`src/rtl/mem_rd_pkg.sv`:
```
// Shared defaults and the response-entry payload for the mem_1r1w read front-end.
package mem_rd_pkg;

    localparam int unsigned DFLT_ADDR_W    = 6;
    localparam int unsigned DFLT_DATA_W    = 64;
    localparam int unsigned DFLT_MEM_DEPTH = 48;

    // One buffered response: read data (zero on error) plus error flag.
    typedef struct packed {
        logic [DFLT_DATA_W-1:0] data;
        logic                   err;
    } rd_entry_t;

endpackage

```
`src/rtl/rd_resp_fifo.sv`:
```
// Response buffer for the read front-end: DEPTH-entry synchronous FIFO of rd_entry_t.
// Ports:
//   clock, reset_n  clock and async active-low reset
//   push, push_entry  write an entry (caller guarantees a free slot)
//   pop               retire the head entry (caller guarantees non-empty)
//   head              current head entry (no bypass: a push is visible next cycle)
//   count             occupancy, 0..DEPTH
module rd_resp_fifo
    import mem_rd_pkg::*;
#(
    parameter  int unsigned DEPTH = 2,
    localparam int unsigned CNT_W = $clog2(DEPTH + 1),
    localparam int unsigned PTR_W = (DEPTH > 1) ? $clog2(DEPTH) : 1
) (
    input  logic             clock,
    input  logic             reset_n,
    input  logic             push,
    input  rd_entry_t        push_entry,
    input  logic             pop,
    output rd_entry_t        head,
    output logic [CNT_W-1:0] count
);

    rd_entry_t        mem_q [DEPTH];
    logic [PTR_W-1:0] wr_ptr;
    logic [PTR_W-1:0] rd_ptr;

    // Pointers wrap modulo DEPTH, which need not be a power of two.
    function automatic logic [PTR_W-1:0] next_ptr(input logic [PTR_W-1:0] ptr);
        return (ptr == PTR_W'(DEPTH - 1)) ? '0 : ptr + PTR_W'(1);
    endfunction

    // Storage, pointers and occupancy.
    always_ff @(posedge clock or negedge reset_n) begin
        if (!reset_n) begin
            wr_ptr <= '0;
            rd_ptr <= '0;
            count  <= '0;
            for (int i = 0; i < int'(DEPTH); i++) begin
                mem_q[i] <= '0;
            end
        end else begin
            if (push) begin
                mem_q[wr_ptr] <= push_entry;
                wr_ptr        <= next_ptr(wr_ptr);
            end
            if (pop) begin
                rd_ptr <= next_ptr(rd_ptr);
            end
            count <= count + CNT_W'(push) - CNT_W'(pop);
        end
    end

    assign head = mem_q[rd_ptr];

endmodule

```
`src/rtl/mem_1r1w_rd_port.sv`:
```
// Decoupled read front-end for the mem_1r1w SRAM wrapper (synchronous read, 1-cycle latency).
// Requests arrive on a valid/ready channel, drive the R0 port directly, and return in order
// on a valid/ready response channel after passing through a small credit-managed buffer.
// BUF_DEPTH must be >= 2 for full-rate streaming.
// Ports:
//   clock, reset_n           clock (also the wrapper's R0_clk) and async active-low reset
//   req_valid/ready/addr     request channel
//   resp_valid/ready/data/err  response channel; data is 0 and err is 1 for out-of-range
//   R0_addr, R0_en, R0_data  wrapper read port; R0_data is valid the cycle after R0_en
module mem_1r1w_rd_port
    import mem_rd_pkg::*;
#(
    parameter int unsigned ADDR_W    = DFLT_ADDR_W,
    parameter int unsigned DATA_W    = DFLT_DATA_W,
    parameter int unsigned MEM_DEPTH = DFLT_MEM_DEPTH,
    parameter int unsigned BUF_DEPTH = 2
) (
    input  logic              clock,
    input  logic              reset_n,
    input  logic              req_valid,
    output logic              req_ready,
    input  logic [ADDR_W-1:0] req_addr,
    output logic              resp_valid,
    input  logic              resp_ready,
    output logic [DATA_W-1:0] resp_data,
    output logic              resp_err,
    output logic [ADDR_W-1:0] R0_addr,
    output logic              R0_en,
    input  logic [DATA_W-1:0] R0_data
);

    localparam int unsigned CNT_W  = $clog2(BUF_DEPTH + 1);
    localparam int unsigned PEND_W = CNT_W + 1;

    logic             acc;
    logic             in_range;
    logic             pop;
    logic             infl_v;
    logic             infl_err;
    logic [CNT_W-1:0] count;
    logic [PEND_W-1:0] pending;
    rd_entry_t        push_entry;
    rd_entry_t        head;

    // Range check, accept, and read issue; out-of-range accepts never touch the macro.
    assign in_range = 32'(req_addr) < MEM_DEPTH;
    assign acc      = req_valid && req_ready;
    assign R0_addr  = req_addr;
    assign R0_en    = acc && in_range;

    // Credit: occupancy after this cycle's pop, plus the word landing next cycle, must leave a slot.
    assign pop       = resp_valid && resp_ready;
    assign pending   = PEND_W'(count) + PEND_W'(infl_v) - PEND_W'(pop);
    assign req_ready = pending < PEND_W'(BUF_DEPTH);

    // In-flight stage tracks the accept whose read data arrives this cycle.
    always_ff @(posedge clock or negedge reset_n) begin
        if (!reset_n) begin
            infl_v   <= 1'b0;
            infl_err <= 1'b0;
        end else begin
            infl_v   <= acc;
            infl_err <= acc && !in_range;
        end
    end

    // Error responses carry zero data instead of whatever R0_data holds.
    always_comb begin
        push_entry      = '0;
        push_entry.err  = infl_err;
        push_entry.data = infl_err ? '0 : DFLT_DATA_W'(R0_data);
    end

    rd_resp_fifo #(
        .DEPTH (BUF_DEPTH)
    ) u_fifo (
        .clock      (clock),
        .reset_n    (reset_n),
        .push       (infl_v),
        .push_entry (push_entry),
        .pop        (pop),
        .head       (head),
        .count      (count)
    );

    assign resp_valid = (count != '0);
    assign resp_data  = DATA_W'(head.data);
    assign resp_err   = head.err;

endmodule

```
`config.mk`:
```
export PLATFORM = ihp-sg13g2
export DESIGN_NAME = mem_1r1w_rd_port
export DESIGN_NICKNAME = d
export VERILOG_FILES = /design/src/rtl/mem_rd_pkg.sv /design/src/rtl/rd_resp_fifo.sv /design/src/rtl/mem_1r1w_rd_port.sv
export SDC_FILE = /design/constraint.sdc
export NUM_CORES = 1
export LEC_CHECK = 0
export ABC_AREA = 0
export BUFFER_PORTS_ARGS = -buffer_cell sg13g2_buf_2
export CORE_ASPECT_RATIO = 1.4
export CORE_UTILIZATION = 59
export CTS_CLUSTER_SIZE = 7
export DETAILED_ROUTE_END_ITERATION = 10
export PLACE_DENSITY = 0.87
export SYNTH_ARGS = -nofsm -noshare
export SYNTH_HDL_FRONTEND = slang
export SYNTH_HIERARCHICAL = 1
export SYNTH_SLANG_ARGS = --single-unit
```
`constraint.sdc`:
```
create_clock -name clock -period 1.6 [get_ports clock]
set_clock_uncertainty 0.1 [all_clocks]
set_input_delay 0.32 -clock clock [delete_from_list [all_inputs] [get_ports clock]]
set_output_delay 0.32 -clock clock [all_outputs]
set_load 0.02 [all_outputs]
```
Word-level counts from Yosys, hierarchy flattened. Cells that the tools add are included.

Bits in registers: 136. Word-level logic and storage cells: 38.

Reductions and logical operators: 7. Add/subtract/negate cells: 6. Muxes and demuxes: 9. Magnitude comparators: 5. Bitwise logic cells: 2.

Operators with widths (count): $mux W65 (4); $bwmux W130 (1); $demux W65 S1 (1); $mux W64 (1); $lt A6 B6 Y1 const B (1); $logic_and A1 B1 Y1 (5); $ge A2 B2 Y1 const B (2); $not A1 Y2 (2); $add A2 B1 Y3 (1); $lt A3 B2 Y1 const B (1); $sub A3 B1 Y3 (1); $add A1 B1 Y1 const B (2); $add A2 B1 Y2 (1); $lt A2 B1 Y1 const B (1); $mux W1 (2); $reduce_bool A2 Y1 (1); $sub A2 B1 Y2 (1); $logic_not A1 Y1 (1).

Longest topological paths before layout. Gate-level depths: netlist of run 1.

Depth after elaboration: 6. Depth in mapped cells: 6. Gate-level depth less buffers: 6.

By module. The synthesis of run 1 kept the hierarchy.

By module, submodules not included: rd_resp_fifo (area an instance 10783.0 um^2, instances 1, cells an instance 362, sequential area each 6564.5 um^2); mem_1r1w_rd_port (area an instance 983.4 um^2, instances 1, cells an instance 95, sequential area each 98.0 um^2).

Worst setup path after synthesis of run 1. No wires, ideal clock.

Path type: reg2out. Start point: register u_fifo.rd_ptr. End point: output resp_data[0]. Cell stages (with the launch flop): 5. Arrival time: 0.701 ns. Setup slack: 0.479 ns. Path through: dfrbpq_1 buf_1 buf_4 buf_4 mux2_1.

Cells in the longest elaborated chain, start to end: 4.

Ends and longest elaborated chain: start, declared (RTL line rd_resp_fifo.sv:26) `logic [PTR_W-1:0] rd_ptr;`; start signal, assigned (RTL line rd_resp_fifo.sv:48) `rd_ptr <= next_ptr(rd_ptr);`; $not A1 Y2 (implied by the code) (RTL line rd_resp_fifo.sv:54) `assign head = mem_q[rd_ptr];`; $mux W65 (implied by the code) (3 in a row) (RTL line rd_resp_fifo.sv:54); end, declared (RTL line mem_1r1w_rd_port.sv:25) `output logic [DATA_W-1:0] resp_data,`.

Every way passes these cells. The select of a mux whose other input is x is not followed.

Final worst setup path of run 1.
Start point: register u_fifo.rd_ptr. End point: output resp_data[34].

Same word-level chain as after synthesis.

==> report_table.html, run 1 <==
<table>
<tr><th>Metric</th><th>Value</th></tr>
<tr><th colspan="2">Synthesis</th></tr>
<tr><td>Gate count after technology mapping</td><td>457</td></tr>
<tr><td>Syn avg cell area</td><td>25.75 sq um</td></tr>
<tr><td>FF+latch count, synth</td><td>between 100 and 150</td></tr>
<tr><td>Portion of the post-synthesis area used by sequential elements</td><td>56.62%</td></tr>
<tr><td>Distinct cell type count after synthesis</td><td>25</td></tr>
<tr><td>Post-Synthesis Cell Area</td><td>roughly 0.012 sq mm</td></tr>
<tr><td>Net count after synthesis</td><td>531</td></tr>
<tr><td>Count of warnings emitted by yosys</td><td>4</td></tr>
<tr><th colspan="2">STA</th></tr>
<tr><td>Setup TNS</td><td>0 ns</td></tr>
<tr><td>Unrepaired setup endpoints after global routing</td><td>yes</td></tr>
<tr><td>Final setup fails</td><td>0</td></tr>
<tr><td>Minimum period implied by the final worst setup slack</td><td>1.551 ns</td></tr>
<tr><td>Tightest Pin Transition</td><td>about 0.25 ns</td></tr>
<tr><td>Max-fanout violation count</td><td>1</td></tr>
<tr><td>Final Hold Fails</td><td>0</td></tr>
<tr><td>Max Clock Freq</td><td>644.7 MHz</td></tr>
<tr><td>Final number of max-transition violations</td><td>0</td></tr>
<tr><td>Final Hold Slack</td><td>0.1198 ns</td></tr>
<tr><td>Post-route clock period utilization</td><td>96.95%</td></tr>
<tr><td>Min setup slack post-route</td><td>0.04885 ns</td></tr>
<tr><td>Worst relative slew slack</td><td>90.06%</td></tr>
<tr><th colspan="2">Critical path</th></tr>
<tr><td>Setup crit end kind</td><td>output port</td></tr>
<tr><td>Register-to-register path setup slack</td><td>0.09 ns</td></tr>
<tr><td>Critical path required time</td><td>1.18 ns</td></tr>
<tr><td>Depth of the most critical reg-to-reg path</td><td>6</td></tr>
<tr><td>Source of the worst register-to-register timing path</td><td>infl_v$_DFF_PN0_</td></tr>
<tr><td>CP startpoint kind</td><td>register</td></tr>
<tr><td>Kind of critical path</td><td>register to output port</td></tr>
<tr><td>Endpoint of the lowest-slack register-to-register path</td><td>u_fifo/mem_q[67]$_DFFE_PN0P_</td></tr>
<tr><td>Critical path peak fanout</td><td>8</td></tr>
<tr><td>Data arrival time of the worst path</td><td>1.13 ns</td></tr>
<tr><th colspan="2">Power and ir drop</th></tr>
<tr><td>Overall power consumption</td><td>approximately 17 mW</td></tr>
<tr><td>Proportion of power drawn by flip-flops and latches</td><td>around 45%</td></tr>
<tr><td>Areal power density over the cells</td><td>1172 mW/mm^2</td></tr>
<tr><td>Internal power consumption</td><td>roughly 13 mW</td></tr>
<tr><td>Max VDD drop</td><td>10.00 mV</td></tr>
<tr><td>Clk pwr share</td><td>24.6%</td></tr>
<tr><td>Combinational Power Share</td><td>30.8%</td></tr>
<tr><td>Switching power of the nets</td><td>around 4.2 mW</td></tr>
<tr><td>Switching power share of the total</td><td>24.43%</td></tr>
<tr><td>Leakage power figure</td><td>440.3 nW</td></tr>
<tr><th colspan="2">Routing</th></tr>
<tr><td>Via count of the routed design</td><td>4181</td></tr>
<tr><td>Final routed wirelength across all metal layers</td><td>21720 um</td></tr>
<tr><td>Residual DRC count</td><td>0</td></tr>
<tr><td>Antenna violation net count after detailed routing</td><td>0</td></tr>
<tr><td>Detail-routed net length per standard cell</td><td>approximately 31 um</td></tr>
<tr><td>Count of routing violations after the opening detailed-route iteration</td><td>188</td></tr>
<tr><td>Via count normalized by instance count</td><td>6.051</td></tr>
<tr><td>Number of iterations in the first detailed-routing pass</td><td>4</td></tr>
<tr><th colspan="2">Finish</th></tr>
<tr><td>Fill cell count</td><td>between 700 and 800</td></tr>
<tr><td>Number of nets at the end of the flow</td><td>759</td></tr>
<tr><td>Area taken by multi-input logic gates</td><td>about 0.0044 sq mm</td></tr>
<tr><td>Total inserted antenna cells</td><td>0</td></tr>
<tr><td>Share of cells above drive strength 1</td><td>32.42%</td></tr>
<tr><td>Area growth, synth to finish</td><td>23.73%</td></tr>
<tr><td>Reg area</td><td>0.006664 sq mm</td></tr>
<tr><th colspan="2">Worst hold path</th></tr>
<tr><td>End point of the most critical hold path</td><td>infl_err$_DFF_PN0_</td></tr>
<tr><td>Cell depth of the worst min-delay path</td><td>4</td></tr>
<tr><td>Worst min-delay path class</td><td>primary input to register</td></tr>
<tr><td>Worst Hold Launch</td><td>req_addr[5]</td></tr>
<tr><th colspan="2">Floorplan</th></tr>
<tr><td>I/O pin count</td><td>148</td></tr>
<tr><td>Chip Height</td><td>202.1 um</td></tr>
<tr><td>Die outline width</td><td>between 150 and 200 um</td></tr>
<tr><td>Number of core rows</td><td>43</td></tr>
<tr><td># Taps</td><td>0</td></tr>
<tr><td>Initial cell density of the core</td><td>60.81%</td></tr>
<tr><td>Die Footprint</td><td>0.03119 sq mm</td></tr>
<tr><td>CORE AREA</td><td>0.01935 sq mm</td></tr>
<tr><th colspan="2">Placed design</th></tr>
<tr><td>Placer Congestion</td><td>0.5293</td></tr>
<tr><td>Placement Setup Slack</td><td>0.09541 ns</td></tr>
<tr><td>Dpl hpwl</td><td>16120 um</td></tr>
<tr><td># port buffers</td><td>around 140</td></tr>
<tr><th colspan="2">CTS</th></tr>
<tr><td>TritonCTS clock tree</td><td>done</td></tr>
<tr><td>Number of buffers inserted during clock tree synthesis</td><td>slightly below 50</td></tr>
<tr><td>Clock net sink count</td><td>136</td></tr>
<tr><td>Clock latency on the worst-skew pair</td><td>~0.35 ns</td></tr>
<tr><td># H-tree levels</td><td>5</td></tr>
<tr><td>Clock root buffer master</td><td>sg13g2_buf_8</td></tr>
<tr><td>Buffers from clock root to sink, at most</td><td>3</td></tr>
<tr><td>Clock slew seen by the registers of the worst setup and hold paths</td><td>0.02 ns</td></tr>
<tr><th colspan="2">Job</th></tr>
<tr><td>Number of max-capacitance violations reported</td><td>0</td></tr>
<tr><th colspan="2">GRT</th></tr>
<tr><td>Total gr overflow</td><td>0</td></tr>
<tr><td>Total Routing Usage GR</td><td>between 9 and 10%</td></tr>
<tr><td>Antenna violations before repair</td><td>0</td></tr>
<tr><td>Maximum number of pins on one net before global-route repair</td><td>17</td></tr>
<tr><td>Via count of the first global-routing pass</td><td>4643</td></tr>
<tr><td>Global-route wire length before repair</td><td>33060 um</td></tr>
<tr><th colspan="2">Status</th></tr>
<tr><td>Violations in the final reports</td><td>max-fanout violations</td></tr>
<tr><td>Status</td><td>finished, violations left</td></tr>
</table>
[logic make-up (layout without fill, tap and decap cells)]
kind of cell	after synthesis	after routing	share of synthesized area, %
muxes	195	195	30.15
and+or+nand+nor	77	77	6.076
AOI/OAI and AO/OA	3	3	0.3238
buffers and inverters	41	275	6.214
xor gates and xnor gates	5	5	0.6168
DFF	136	136	56.62
[power by group through the flow]
| stage | Sequential (mW) | Combinational (mW) | Clock (mW) |
|---|---|---|---|
| 6_report | 7.60 | 5.26 | 4.20 |
| 3_3_place_gp | 7.55 | 5.12 | 0 |
| 2_1_floorplan | 7.36 | 3.94 | 0 |
| 3_5_place_dp | 7.62 | 5.23 | 0 |
| 4_1_cts | 7.61 | 5.30 | 4.23 |
| 5_1_grt | 7.72 | 5.60 | 4.38 |
[layer usage]
layer / global-route usage, % / vias up / routed length [um]
Metal2: 24.95 / 1961 / 12510
Metal3: 13.32 / 65 / 8617
Metal1: - / 2155 / -
Metal5: 0 / - / 0
Metal4: 0.08548 / 0 / 584
[synth_stat cells]
cell type        count  area, sq um
sg13g2_buf_1         7        50.80
sg13g2_dfrbpq_1    136         6662
sg13g2_nor2b_2       1        12.70
sg13g2_nor3_1        2        18.14
sg13g2_inv_1         4        21.77
sg13g2_nor2b_1      64        580.6
sg13g2_nand3b_1      1        12.70
sg13g2_o21ai_1       1        9.072
sg13g2_and2_1        1        9.072
sg13g2_nor4_2        1        21.77
sg13g2_a21oi_2       2        29.03
sg13g2_nand2_1       2        14.52
sg13g2_nand2b_1      2        18.14
sg13g2_inv_4         1        10.89
sg13g2_buf_8         3        70.76
sg13g2_mux2_1      190         3447
sg13g2_nand2_2       1        10.89
sg13g2_nor2_1        1        7.258
sg13g2_mux2_2        5        99.79
sg13g2_buf_16        7        317.5
sg13g2_or2_1         1        9.072
sg13g2_buf_2         3        27.22
sg13g2_xnor2_1       2        29.03
sg13g2_xor2_1        3        43.55
sg13g2_buf_4        16        232.2
[critical path, cell delays in order, from the launching register on]
cell	delay, ns
sg13g2_dfrbpq_2	0.22
sg13g2_buf_8	0.11
sg13g2_buf_2	0.14
sg13g2_mux2_1	0.20
sg13g2_buf_2	0.11
[through the flow]
| stage | util, % | instances | area (sq um) |
|---|---|---|---|
| after floorplan | - | 457 | 11770 |
| after global placement | 66.94 | 630 | 12950 |
| after detailed placement | 66.97 | 631 | 12960 |
| after CTS | 75.01 | 688 | 14510 |
| after global routing | 75.24 | 691 | 14560 |
| final | 75.24 | 691 | 14560 |
[registers in the layout, indices dropped and copies added (netlist names)]
register / flops
u_fifo/count: 2
infl_v: 1
u_fifo/wr_ptr: 1
u_fifo/rd_ptr: 1
u_fifo/mem_q: 130
infl_err: 1
[timing repair]
| item | CTS | global route |
|---|---|---|
| endpoints found under the hold margin | 0 | 1 |
| setup buffers | 0 | 2 |
| endpoints found under the setup margin | 47 | 31 |
| resized for setup | 2 | 4 |
| hold buffers | 0 | 1 |
[area by class of cell]
| cell class | instances | area share [%] |
|---|---|---|
| sequential | 136 | 45.78 |
| clock inverter | 8 | 0.2991 |
| inverter | 5 | 0.2243 |
| timing repair buffer | 213 | 13.34 |
| multi-input combinational | 280 | 30.03 |
| clock buffer | 49 | 10.33 |
[how the worst max path moves through the flow]
| stage | start | depth (start not counted) | end |
|---|---|---|---|
| global route | u_fifo/rd_ptr$_DFFE_PN0P_ | 4 | resp_data[34] |
| global placement | infl_v$_DFF_PN0_ | 4 | u_fifo/mem_q[109]$_DFFE_PN0P_ |
| floorplan | u_fifo/rd_ptr$_DFFE_PN0P_ | 4 | resp_data[0] |
| finish | u_fifo/rd_ptr$_DFFE_PN0P_ | 4 | resp_data[34] |
| CTS | u_fifo/rd_ptr$_DFFE_PN0P_ | 4 | resp_data[9] |
| detailed placement | infl_v$_DFF_PN0_ | 6 | u_fifo/mem_q[67]$_DFFE_PN0P_ |
[cells in the final DEF (no fill, tap or decap)]
master                  n
sg13g2_a21oi_2          2
sg13g2_and2_1           1
sg13g2_buf_1           49
sg13g2_buf_16          16
sg13g2_buf_2          153
sg13g2_buf_4            6
sg13g2_buf_8           37
sg13g2_dfrbpq_1       135
sg13g2_dfrbpq_2         1
sg13g2_dlygate4sd3_1    1
sg13g2_inv_1           12
sg13g2_inv_4            1
sg13g2_mux2_1         190
sg13g2_mux2_2           5
sg13g2_nand2_1          2
sg13g2_nand2_2          1
sg13g2_nand2b_1         2
sg13g2_nand3b_1         1
sg13g2_nor2_1           1
sg13g2_nor2b_1         64
sg13g2_nor2b_2          1
sg13g2_nor3_1           2
sg13g2_nor4_2           1
sg13g2_o21ai_1          1
sg13g2_or2_1            1
sg13g2_xnor2_1          2
sg13g2_xor2_1           3
No activity file was read; power rests on OpenSTA's default activity.
==> run 2: changes to the inputs <==
--- a/config.mk
+++ b/config.mk
@@ -6,7 +6,7 @@
 export NUM_CORES = 1
 export LEC_CHECK = 0
 export ABC_AREA = 0
-export BUFFER_PORTS_ARGS = -buffer_cell sg13g2_buf_2
+export BUFFER_PORTS_ARGS = -buffer_cell sg13g2_buf_1
 export CORE_ASPECT_RATIO = 1.4
 export CORE_UTILIZATION = 59
 export CTS_CLUSTER_SIZE = 7
==> report_table.html, run 2 (synthesis gave the netlist of run 1 again) <==
<table>
<tr><th>Metric</th><th>Value</th></tr>
<tr><th colspan="2">Finish</th></tr>
<tr><td>Fill cell count</td><td>719 (was 739)</td></tr>
<tr><td>Number of flip-flops under the largest register name</td><td>130 (unchanged)</td></tr>
<tr><td>Top flop regs</td><td>u_fifo/mem_q (130), u_fifo/count (2) (unchanged)</td></tr>
<tr><td>Register with the most flip-flops</td><td>u_fifo/mem_q (unchanged)</td></tr>
<tr><td>Share of cells above drive strength 1</td><td>15.28% (was 32.42%)</td></tr>
<tr><td>Highest-count cells in the layout ignoring fill and taps</td><td>sg13g2_mux2_1 (190), sg13g2_buf_1 (166), sg13g2_dfrbpq_1 (134) (was sg13g2_mux2_1 (190), sg13g2_buf_2 (153), sg13g2_dfrbpq_1 (135))</td></tr>
<tr><td>Reg area</td><td>0.006666 sq mm (was 0.006664 sq mm)</td></tr>
<tr><td>Final Instance Area</td><td>0.01440 sq mm (was 0.01456 sq mm)</td></tr>
<tr><td>Area taken by multi-input logic gates</td><td>0.004373 sq mm (unchanged)</td></tr>
<tr><td>Number of nets at the end of the flow</td><td>755 (was 759)</td></tr>
<tr><td>Most common cell after layout, fill and taps aside</td><td>sg13g2_mux2_1 (unchanged)</td></tr>
<tr><td>Total inserted antenna cells</td><td>0 (unchanged)</td></tr>
<tr><td>Area growth, synth to finish</td><td>22.34% (was 23.73%)</td></tr>
<tr><th colspan="2">STA</th></tr>
<tr><td>Final Hold Slack</td><td>0.02660 ns (was 0.1198 ns)</td></tr>
<tr><td>Final Hold Fails</td><td>0 (unchanged)</td></tr>
<tr><td>Final setup fails</td><td>0 (unchanged)</td></tr>
<tr><td>Max-fanout violation count</td><td>1 (unchanged)</td></tr>
<tr><td>Unrepaired setup endpoints after global routing</td><td>no (was yes)</td></tr>
<tr><td>Minimum period implied by the final worst setup slack</td><td>1.538 ns (was 1.551 ns)</td></tr>
<tr><td>Min setup slack post-route</td><td>0.06229 ns (was 0.04885 ns)</td></tr>
<tr><td>Post-route clock period utilization</td><td>96.11% (was 96.95%)</td></tr>
<tr><td>Final number of max-transition violations</td><td>0 (unchanged)</td></tr>
<tr><td>Worst relative slew slack</td><td>87.05% (was 90.06%)</td></tr>
<tr><td>Max Clock Freq</td><td>650.3 MHz (was 644.7 MHz)</td></tr>
<tr><td>Tightest Pin Transition</td><td>0.3246 ns (was 0.2493 ns)</td></tr>
<tr><th colspan="2">Routing</th></tr>
<tr><td>Number of iterations in the first detailed-routing pass</td><td>4 (unchanged)</td></tr>
<tr><td>Via count normalized by instance count</td><td>6.036 (was 6.051)</td></tr>
<tr><td>Detail-routed net length per standard cell</td><td>30.70 um (was 31.43 um)</td></tr>
<tr><td>Count of routing violations after the opening detailed-route iteration</td><td>167 (was 188)</td></tr>
<tr><td>Amount of wire on Metal3 after detailed routing</td><td>8753 um (was 8617 um)</td></tr>
<tr><td>Via count of the routed design</td><td>4147 (was 4181)</td></tr>
<tr><td>Final routed wirelength across all metal layers</td><td>21090 um (was 21720 um)</td></tr>
<tr><td>Antenna violation net count after detailed routing</td><td>0 (unchanged)</td></tr>
<tr><td>Metal2 WL</td><td>12130 um (was 12510 um)</td></tr>
<tr><td>Residual DRC count</td><td>0 (unchanged)</td></tr>
<tr><td>Detailed-routed wire length on Metal4</td><td>213 um (was 584 um)</td></tr>
<tr><th colspan="2">GRT</th></tr>
<tr><td>Maximum number of pins on one net before global-route repair</td><td>17 (unchanged)</td></tr>
<tr><td>Total gr overflow</td><td>0 (unchanged)</td></tr>
<tr><td>Global-route wire length before repair</td><td>33000 um (was 33060 um)</td></tr>
<tr><td>Via count of the first global-routing pass</td><td>4685 (was 4643)</td></tr>
<tr><td>Antenna violations before repair</td><td>0 (unchanged)</td></tr>
<tr><td>Total Routing Usage GR</td><td>9.260% (was 9.279%)</td></tr>
<tr><th colspan="2">Critical path</th></tr>
<tr><td>Critical path peak fanout</td><td>8 (unchanged)</td></tr>
<tr><td>CP startpoint kind</td><td>register (unchanged)</td></tr>
<tr><td>Buf/Inv on CP</td><td>3 (unchanged)</td></tr>
<tr><td>Kind of critical path</td><td>register to output port (unchanged)</td></tr>
<tr><td>Critical path required time</td><td>1.18 ns (about the same)</td></tr>
<tr><td>Worst path slowest cell</td><td>sg13g2_dfrbpq_2 (unchanged)</td></tr>
<tr><td>Cell family with most CP delay</td><td>buffers and inverters (unchanged)</td></tr>
<tr><td>Delay contributed by the slowest stage of the critical path</td><td>0.23 ns (was 0.22 ns)</td></tr>
<tr><td>Series of cell instances along the critical path</td><td>buf_8, buf_4, mux2_1, buf_1 (was buf_8, buf_2, mux2_1, buf_2)</td></tr>
<tr><td>Data arrival time of the worst path</td><td>1.12 ns (was 1.13 ns)</td></tr>
<tr><td>Setup crit end kind</td><td>output port (unchanged)</td></tr>
<tr><th colspan="2">Power and ir drop</th></tr>
<tr><td>Leakage power figure</td><td>450.7 nW (was 440.3 nW)</td></tr>
<tr><td>Overall power consumption</td><td>16.77 mW (was 17.06 mW)</td></tr>
<tr><td>Areal power density over the cells</td><td>1165 mW/mm^2 (was 1172 mW/mm^2)</td></tr>
<tr><td>Max VDD drop</td><td>13.52 mV (was 10.00 mV)</td></tr>
<tr><th colspan="2">Floorplan</th></tr>
<tr><td>Number of core rows</td><td>43 (unchanged)</td></tr>
<tr><td>Initial cell density of the core</td><td>60.81% (unchanged)</td></tr>
<tr><td>Die outline width</td><td>154.4 um (unchanged)</td></tr>
<tr><td>Chip Height</td><td>202.1 um (unchanged)</td></tr>
<tr><td># Taps</td><td>0 (unchanged)</td></tr>
<tr><td>CORE AREA</td><td>0.01935 sq mm (unchanged)</td></tr>
<tr><td>Die Footprint</td><td>0.03119 sq mm (unchanged)</td></tr>
<tr><td>I/O pin count</td><td>148 (unchanged)</td></tr>
<tr><th colspan="2">CTS</th></tr>
<tr><td>Setup fix buffers added after clock tree synthesis</td><td>0 (unchanged)</td></tr>
<tr><td># H-tree levels</td><td>5 (unchanged)</td></tr>
<tr><td>Buffers from clock root to sink, at most</td><td>3 (unchanged)</td></tr>
<tr><td>Clock root buffer master</td><td>sg13g2_buf_8 (unchanged)</td></tr>
<tr><td>Number of buffers inserted during clock tree synthesis</td><td>49 (unchanged)</td></tr>
<tr><td>Count of hold-fix buffers inserted at cts</td><td>0 (unchanged)</td></tr>
<tr><td>Clock latency on the worst-skew pair</td><td>0.36 ns (was 0.35 ns)</td></tr>
<tr><td>Clock slew seen by the registers of the worst setup and hold paths</td><td>0.02 ns (about the same)</td></tr>
<tr><td>Clock net sink count</td><td>136 (unchanged)</td></tr>
<tr><td>TritonCTS clock tree</td><td>done (unchanged)</td></tr>
<tr><th colspan="2">Placed design</th></tr>
<tr><td>Placement-stage cell area</td><td>0.01277 sq mm (was 0.01296 sq mm)</td></tr>
<tr><td>Placement Setup Slack</td><td>0.2882 ns (was 0.09541 ns)</td></tr>
<tr><td># port buffers</td><td>139 (unchanged)</td></tr>
<tr><td>Dpl hpwl</td><td>15970 um (was 16120 um)</td></tr>
<tr><td>Placer Congestion</td><td>0.5421 (was 0.5293)</td></tr>
<tr><th colspan="2">Status</th></tr>
<tr><td>Status</td><td>finished, violations left (unchanged)</td></tr>
<tr><td>Violations in the final reports</td><td>max-fanout violations (unchanged)</td></tr>
<tr><th colspan="2">Job</th></tr>
<tr><td>Number of max-capacitance violations reported</td><td>0 (unchanged)</td></tr>
<tr><th colspan="2">Worst hold path</th></tr>
<tr><td>Worst min-delay path class</td><td>primary input to register (unchanged)</td></tr>
</table>
run 2: cell count changes in the layout (fill, tap and decap cells not counted):
cell                  before  now
sg13g2_buf_2             153   28
sg13g2_dfrbpq_2            1    2
sg13g2_dlygate4sd3_1       1    0
sg13g2_dfrbpq_1          135  134
sg13g2_buf_1              49  166
sg13g2_buf_4               6    4
sg13g2_buf_8              37   44
run 2: cell type report:
class	instances	share of cell area, %
repair buffers	209	12.34
clock inverters	8	0.3025
clock buffers	49	10.45
multi-input cells	280	30.38
inverters	5	0.2269
flip-flops and latches	136	46.31
run 2: worst paths after layout:
check | from | end | slack [ns] | cells after the start
setup / recovery | u_fifo/rd_ptr$_DFFE_PN0P_ | resp_data[18] | 0.06 | 4
hold / removal | req_valid | infl_err$_DFF_PN0_ | 0.03 | 3
setup reg to reg | infl_v$_DFF_PN0_ | u_fifo/mem_q[116]$_DFFE_PN0P_ | 0.40 | 4
hold reg to reg | u_fifo/mem_q[41]$_DFFE_PN0P_ | u_fifo/mem_q[41]$_DFFE_PN0P_ | 0.21 | 1
max in group asynchronous | reset_n | u_fifo/mem_q[70]$_DFFE_PN0P_ | 0.77 | 3
min in group asynchronous | reset_n | infl_v$_DFF_PN0_ | 0.39 | 2
run 2: power by group:
part	switching [mW]	internal, mW	total (mW)
clock network	1.22	2.97	4.19
registers	0.635	6.96	7.60
logic	2.25	2.74	4.99
run 2: timing repair:
action	in CTS	in global routing
endpoints found under the hold margin	0	0
gates resized for setup	3	18
endpoints found under the setup margin	51	49
gates cloned	0	0
run 2: worst register-to-register path, delay by kind of cell, from the launching register on:
| family | cells | stage delay, ns |
|---|---|---|
| DFF | 1 | 0.24 |
| buffers and inverters | 2 | 0.37 |
| muxes | 1 | 0.22 |
| and+or+nand+nor | 1 | 0.14 |
run 2: metal layers:
metal | up-vias | part of all wire, % | global-route usage (%)
Metal5 | - | 0 | 0
Metal4 | 0 | 1.0 | 0.01425
Metal3 | 43 | 41 | 13.35
Metal2 | 1962 | 57 | 24.89
Metal1 | 2142 | - | -
run 2: through the flow:
stage / std cells / utilization (%) / TNS [ns]
final: 687 / 74.40 / 0
after global routing: 687 / 74.40 / 0
after CTS: 687 / 74.06 / -0.1126
after detailed placement: 630 / 66.00 / 0
after global placement: 630 / 66.00 / 0
after floorplan: 457 / - / 0
==> run 3: changes to the inputs <==
--- a/config.mk
+++ b/config.mk
@@ -11,7 +11,7 @@
 export CORE_UTILIZATION = 59
 export CTS_CLUSTER_SIZE = 7
 export DETAILED_ROUTE_END_ITERATION = 10
-export PLACE_DENSITY = 0.87
+export PLACE_DENSITY_LB_ADDON = 0.12
 export SYNTH_ARGS = -nofsm -noshare
 export SYNTH_HDL_FRONTEND = slang
 export SYNTH_HIERARCHICAL = 1
==> report_table.html, run 3 (synthesis gave the netlist of run 1 again) <==
<table>
<tr><th>Metric</th><th>Value</th></tr>
<tr><th colspan="2">Status</th></tr>
<tr><td>Status</td><td>finished, violations left (unchanged)</td></tr>
<tr><td>Violations in the final reports</td><td>max-fanout violations (unchanged)</td></tr>
<tr><th colspan="2">Finish</th></tr>
<tr><td>Most common cell after layout, fill and taps aside</td><td>sg13g2_mux2_1 (unchanged)</td></tr>
<tr><td>Number of non-filler instances in the completed layout</td><td>694 (was 687)</td></tr>
<tr><td>Register with the most flip-flops</td><td>u_fifo/mem_q (unchanged)</td></tr>
<tr><td>Total inserted antenna cells</td><td>0 (unchanged)</td></tr>
<tr><td>Top flop regs</td><td>u_fifo/mem_q (130), u_fifo/count (2) (unchanged)</td></tr>
<tr><td>Share of cells above drive strength 1</td><td>13.26% (was 15.28%)</td></tr>
<tr><td>Area taken by multi-input logic gates</td><td>0.004373 sq mm (unchanged)</td></tr>
<tr><td>Layout Utilization</td><td>74.49% (was 74.40%)</td></tr>
<tr><td>Fill cell count</td><td>788 (was 719)</td></tr>
<tr><td>Reg area</td><td>0.006662 sq mm (was 0.006666 sq mm)</td></tr>
<tr><td>Number of flip-flops under the largest register name</td><td>130 (unchanged)</td></tr>
<tr><td>Highest-count cells in the layout ignoring fill and taps</td><td>sg13g2_mux2_1 (190), sg13g2_buf_1 (184), sg13g2_dfrbpq_1 (136) (was sg13g2_mux2_1 (190), sg13g2_buf_1 (166), sg13g2_dfrbpq_1 (134))</td></tr>
<tr><td>Number of nets at the end of the flow</td><td>762 (was 755)</td></tr>
<tr><td>Area growth, synth to finish</td><td>22.50% (was 22.34%)</td></tr>
<tr><th colspan="2">STA</th></tr>
<tr><td>Post-route clock period utilization</td><td>97.25% (was 96.11%)</td></tr>
<tr><td>Final setup fails</td><td>0 (unchanged)</td></tr>
<tr><td>Max Clock Freq</td><td>642.7 MHz (was 650.3 MHz)</td></tr>
<tr><td>Max-fanout violation count</td><td>1 (unchanged)</td></tr>
<tr><td>Final Hold Fails</td><td>0 (unchanged)</td></tr>
<tr><td>Minimum period implied by the final worst setup slack</td><td>1.556 ns (was 1.538 ns)</td></tr>
<tr><td>Unrepaired setup endpoints after global routing</td><td>yes (was no)</td></tr>
<tr><td>Tightest Pin Transition</td><td>0.2940 ns (was 0.3246 ns)</td></tr>
<tr><td>Worst relative slew slack</td><td>88.28% (was 87.05%)</td></tr>
<tr><td>Final number of max-transition violations</td><td>0 (unchanged)</td></tr>
<tr><th colspan="2">Critical path</th></tr>
<tr><td>Critical path required time</td><td>1.18 ns (about the same)</td></tr>
<tr><td>Source of the worst register-to-register timing path</td><td>infl_v$_DFF_PN0_ (unchanged)</td></tr>
<tr><td>Most common cell type on the critical path</td><td>sg13g2_buf_4</td></tr>
<tr><td>Kind of critical path</td><td>register to output port (unchanged)</td></tr>
<tr><td>Setup crit end kind</td><td>output port (unchanged)</td></tr>
<tr><td>Critical path peak fanout</td><td>8 (unchanged)</td></tr>
<tr><td>Timing startpoint of the critical path</td><td>u_fifo/rd_ptr$_DFFE_PN0P_ (unchanged)</td></tr>
<tr><td>Data arrival time of the worst path</td><td>1.14 ns (was 1.12 ns)</td></tr>
<tr><td>Series of cell instances along the critical path</td><td>buf_4, buf_4, mux2_1, buf_1 (was buf_8, buf_4, mux2_1, buf_1)</td></tr>
<tr><td>Delay contributed by the slowest stage of the critical path</td><td>0.20 ns (was 0.23 ns)</td></tr>
<tr><td>CP startpoint kind</td><td>register (unchanged)</td></tr>
<tr><td>Worst path slowest cell</td><td>sg13g2_dfrbpq_1 (was sg13g2_dfrbpq_2)</td></tr>
<tr><th colspan="2">Worst hold path</th></tr>
<tr><td>Worst Hold Launch</td><td>req_valid (unchanged)</td></tr>
<tr><td>Worst min-delay path class</td><td>primary input to register (unchanged)</td></tr>
<tr><th colspan="2">GRT</th></tr>
<tr><td>Antenna violations before repair</td><td>0 (unchanged)</td></tr>
<tr><td>Total Routing Usage GR</td><td>9.717% (was 9.260%)</td></tr>
<tr><td>Via count of the first global-routing pass</td><td>4809 (was 4685)</td></tr>
<tr><td>Global-route wire length before repair</td><td>34270 um (was 33000 um)</td></tr>
<tr><td>Total gr overflow</td><td>0 (unchanged)</td></tr>
<tr><td>Maximum number of pins on one net before global-route repair</td><td>17 (unchanged)</td></tr>
<tr><th colspan="2">Routing</th></tr>
<tr><td>Amount of wire on Metal3 after detailed routing</td><td>9642 um (was 8753 um)</td></tr>
<tr><td>Count of routing violations after the opening detailed-route iteration</td><td>147 (was 167)</td></tr>
<tr><td>Final routed wirelength across all metal layers</td><td>21970 um (was 21090 um)</td></tr>
<tr><td>Number of iterations in the first detailed-routing pass</td><td>4 (unchanged)</td></tr>
<tr><td>Via count normalized by instance count</td><td>5.996 (was 6.036)</td></tr>
<tr><td>Antenna violation net count after detailed routing</td><td>0 (unchanged)</td></tr>
<tr><td>Metal2 WL</td><td>12220 um (was 12130 um)</td></tr>
<tr><td>Via count of the routed design</td><td>4161 (was 4147)</td></tr>
<tr><td>Detail-routed net length per standard cell</td><td>31.66 um (was 30.70 um)</td></tr>
<tr><td>Residual DRC count</td><td>0 (unchanged)</td></tr>
<tr><td>Detailed-routed wire length on Metal4</td><td>111 um (was 213 um)</td></tr>
<tr><th colspan="2">CTS</th></tr>
<tr><td>Clock latency on the worst-skew pair</td><td>0.37 ns (was 0.36 ns)</td></tr>
<tr><td># H-tree levels</td><td>5 (unchanged)</td></tr>
<tr><td>Clock net sink count</td><td>136 (unchanged)</td></tr>
<tr><td>Clock root buffer master</td><td>sg13g2_buf_8 (unchanged)</td></tr>
<tr><td>Setup fix buffers added after clock tree synthesis</td><td>0 (unchanged)</td></tr>
<tr><td>Count of hold-fix buffers inserted at cts</td><td>0 (unchanged)</td></tr>
<tr><td>Clock slew seen by the registers of the worst setup and hold paths</td><td>0.02 ns (about the same)</td></tr>
<tr><td>Number of buffers inserted during clock tree synthesis</td><td>49 (unchanged)</td></tr>
<tr><td>Buffers from clock root to sink, at most</td><td>3 (unchanged)</td></tr>
<tr><td>TritonCTS clock tree</td><td>done (unchanged)</td></tr>
<tr><th colspan="2">Power and ir drop</th></tr>
<tr><td>Overall power consumption</td><td>16.79 mW (was 16.77 mW)</td></tr>
<tr><td>Areal power density over the cells</td><td>1165 mW/mm^2 (about the same)</td></tr>
<tr><td>Leakage power figure</td><td>434.4 nW (was 450.7 nW)</td></tr>
<tr><td>Max VDD drop</td><td>15.50 mV (was 13.52 mV)</td></tr>
<tr><th colspan="2">Floorplan</th></tr>
<tr><td># Taps</td><td>0 (unchanged)</td></tr>
<tr><td>Die Footprint</td><td>0.03119 sq mm (unchanged)</td></tr>
<tr><td>Initial cell density of the core</td><td>60.81% (unchanged)</td></tr>
<tr><td>I/O pin count</td><td>148 (unchanged)</td></tr>
<tr><td>CORE AREA</td><td>0.01935 sq mm (unchanged)</td></tr>
<tr><td>Number of core rows</td><td>43 (unchanged)</td></tr>
<tr><td>Die outline width</td><td>154.4 um (unchanged)</td></tr>
<tr><td>Chip Height</td><td>202.1 um (unchanged)</td></tr>
<tr><th colspan="2">Job</th></tr>
<tr><td>Number of max-capacitance violations reported</td><td>0 (unchanged)</td></tr>
<tr><th colspan="2">Placed design</th></tr>
<tr><td>Placer Congestion</td><td>0.5549 (was 0.5421)</td></tr>
<tr><td>Dpl hpwl</td><td>16420 um (was 15970 um)</td></tr>
<tr><td># port buffers</td><td>139 (unchanged)</td></tr>
<tr><td>Number of placed cells counting well taps</td><td>637 (was 630)</td></tr>
</table>
run 3: changes by cell type in the layout (fill, tap and decap cells not counted):
cell,previous run,this run
sg13g2_dfrbpq_2,2,0
sg13g2_buf_2,28,17
sg13g2_dfrbpq_1,134,136
sg13g2_buf_1,166,184
sg13g2_buf_8,44,43
sg13g2_buf_4,4,5
run 3: timing repair:
action                                 CTS  global route
gates resized for setup                 11             5
endpoints found under the hold margin    0             0
setup endpoints to repair               41            31
pin swaps                                0             0
run 3: power breakdown:
group / switching, mW / total [mW] / internal [mW]
combinational: 2.30 / 4.99 / 2.70
sequential: 0.626 / 7.59 / 6.96
clock: 1.24 / 4.21 / 2.97
run 3: stage by stage:
| stage | instance area, sq um | setup slack, ns | hold WS (ns) | setup TNS (ns) |
|---|---|---|---|---|
| floorplan | 11770 | 0.4794 | 0.1846 | 0 |
| global placement | 12810 | 0.3039 | 0.2043 | 0 |
| detailed placement | 12810 | 0.2693 | 0.2029 | 0 |
| CTS | 14390 | 0.001272 | 0.02306 | 0 |
| global route | 14410 | -0.02626 | 0.01751 | -0.1512 |
| finish | 14410 | 0.04403 | 0.03545 | 0 |
run 3: final cells by class:
class / instances / share of cell area [%]
multi-input cells: 280 / 30.34
inverters: 5 / 0.2266
flip-flops and latches: 136 / 46.22
clock inverters: 8 / 0.3021
repair buffers: 216 / 12.47
clock buffers: 49 / 10.44
run 3: layer usage:
metal	vias up	part of all wire (%)	GRT usage, %
Metal5	-	0	0
Metal4	0	0.51	0.01425
Metal3	25	44	15.05
Metal2	1969	56	24.80
Metal1	2167	-	-
run 3: critical path, delay by kind of cell, from the launching register on:
family / cells / cell delay, ns
flops: 1 / 0.20
buf+inv: 3 / 0.41
mux: 1 / 0.17
run 3: worst paths after layout:
path	to	slack, ns	depth (start not counted)
max	resp_data[39]	0.04	4
min	infl_err$_DFF_PN0_	0.04	3
max reg2reg	u_fifo/mem_q[105]$_DFFE_PN0P_	0.28	4
min reg2reg	u_fifo/wr_ptr$_DFFE_PN0P_	0.21	1
max in group asynchronous	u_fifo/mem_q[90]$_DFFE_PN0P_	0.73	3
min in group asynchronous	u_fifo/mem_q[7]$_DFFE_PN0P_	0.28	1
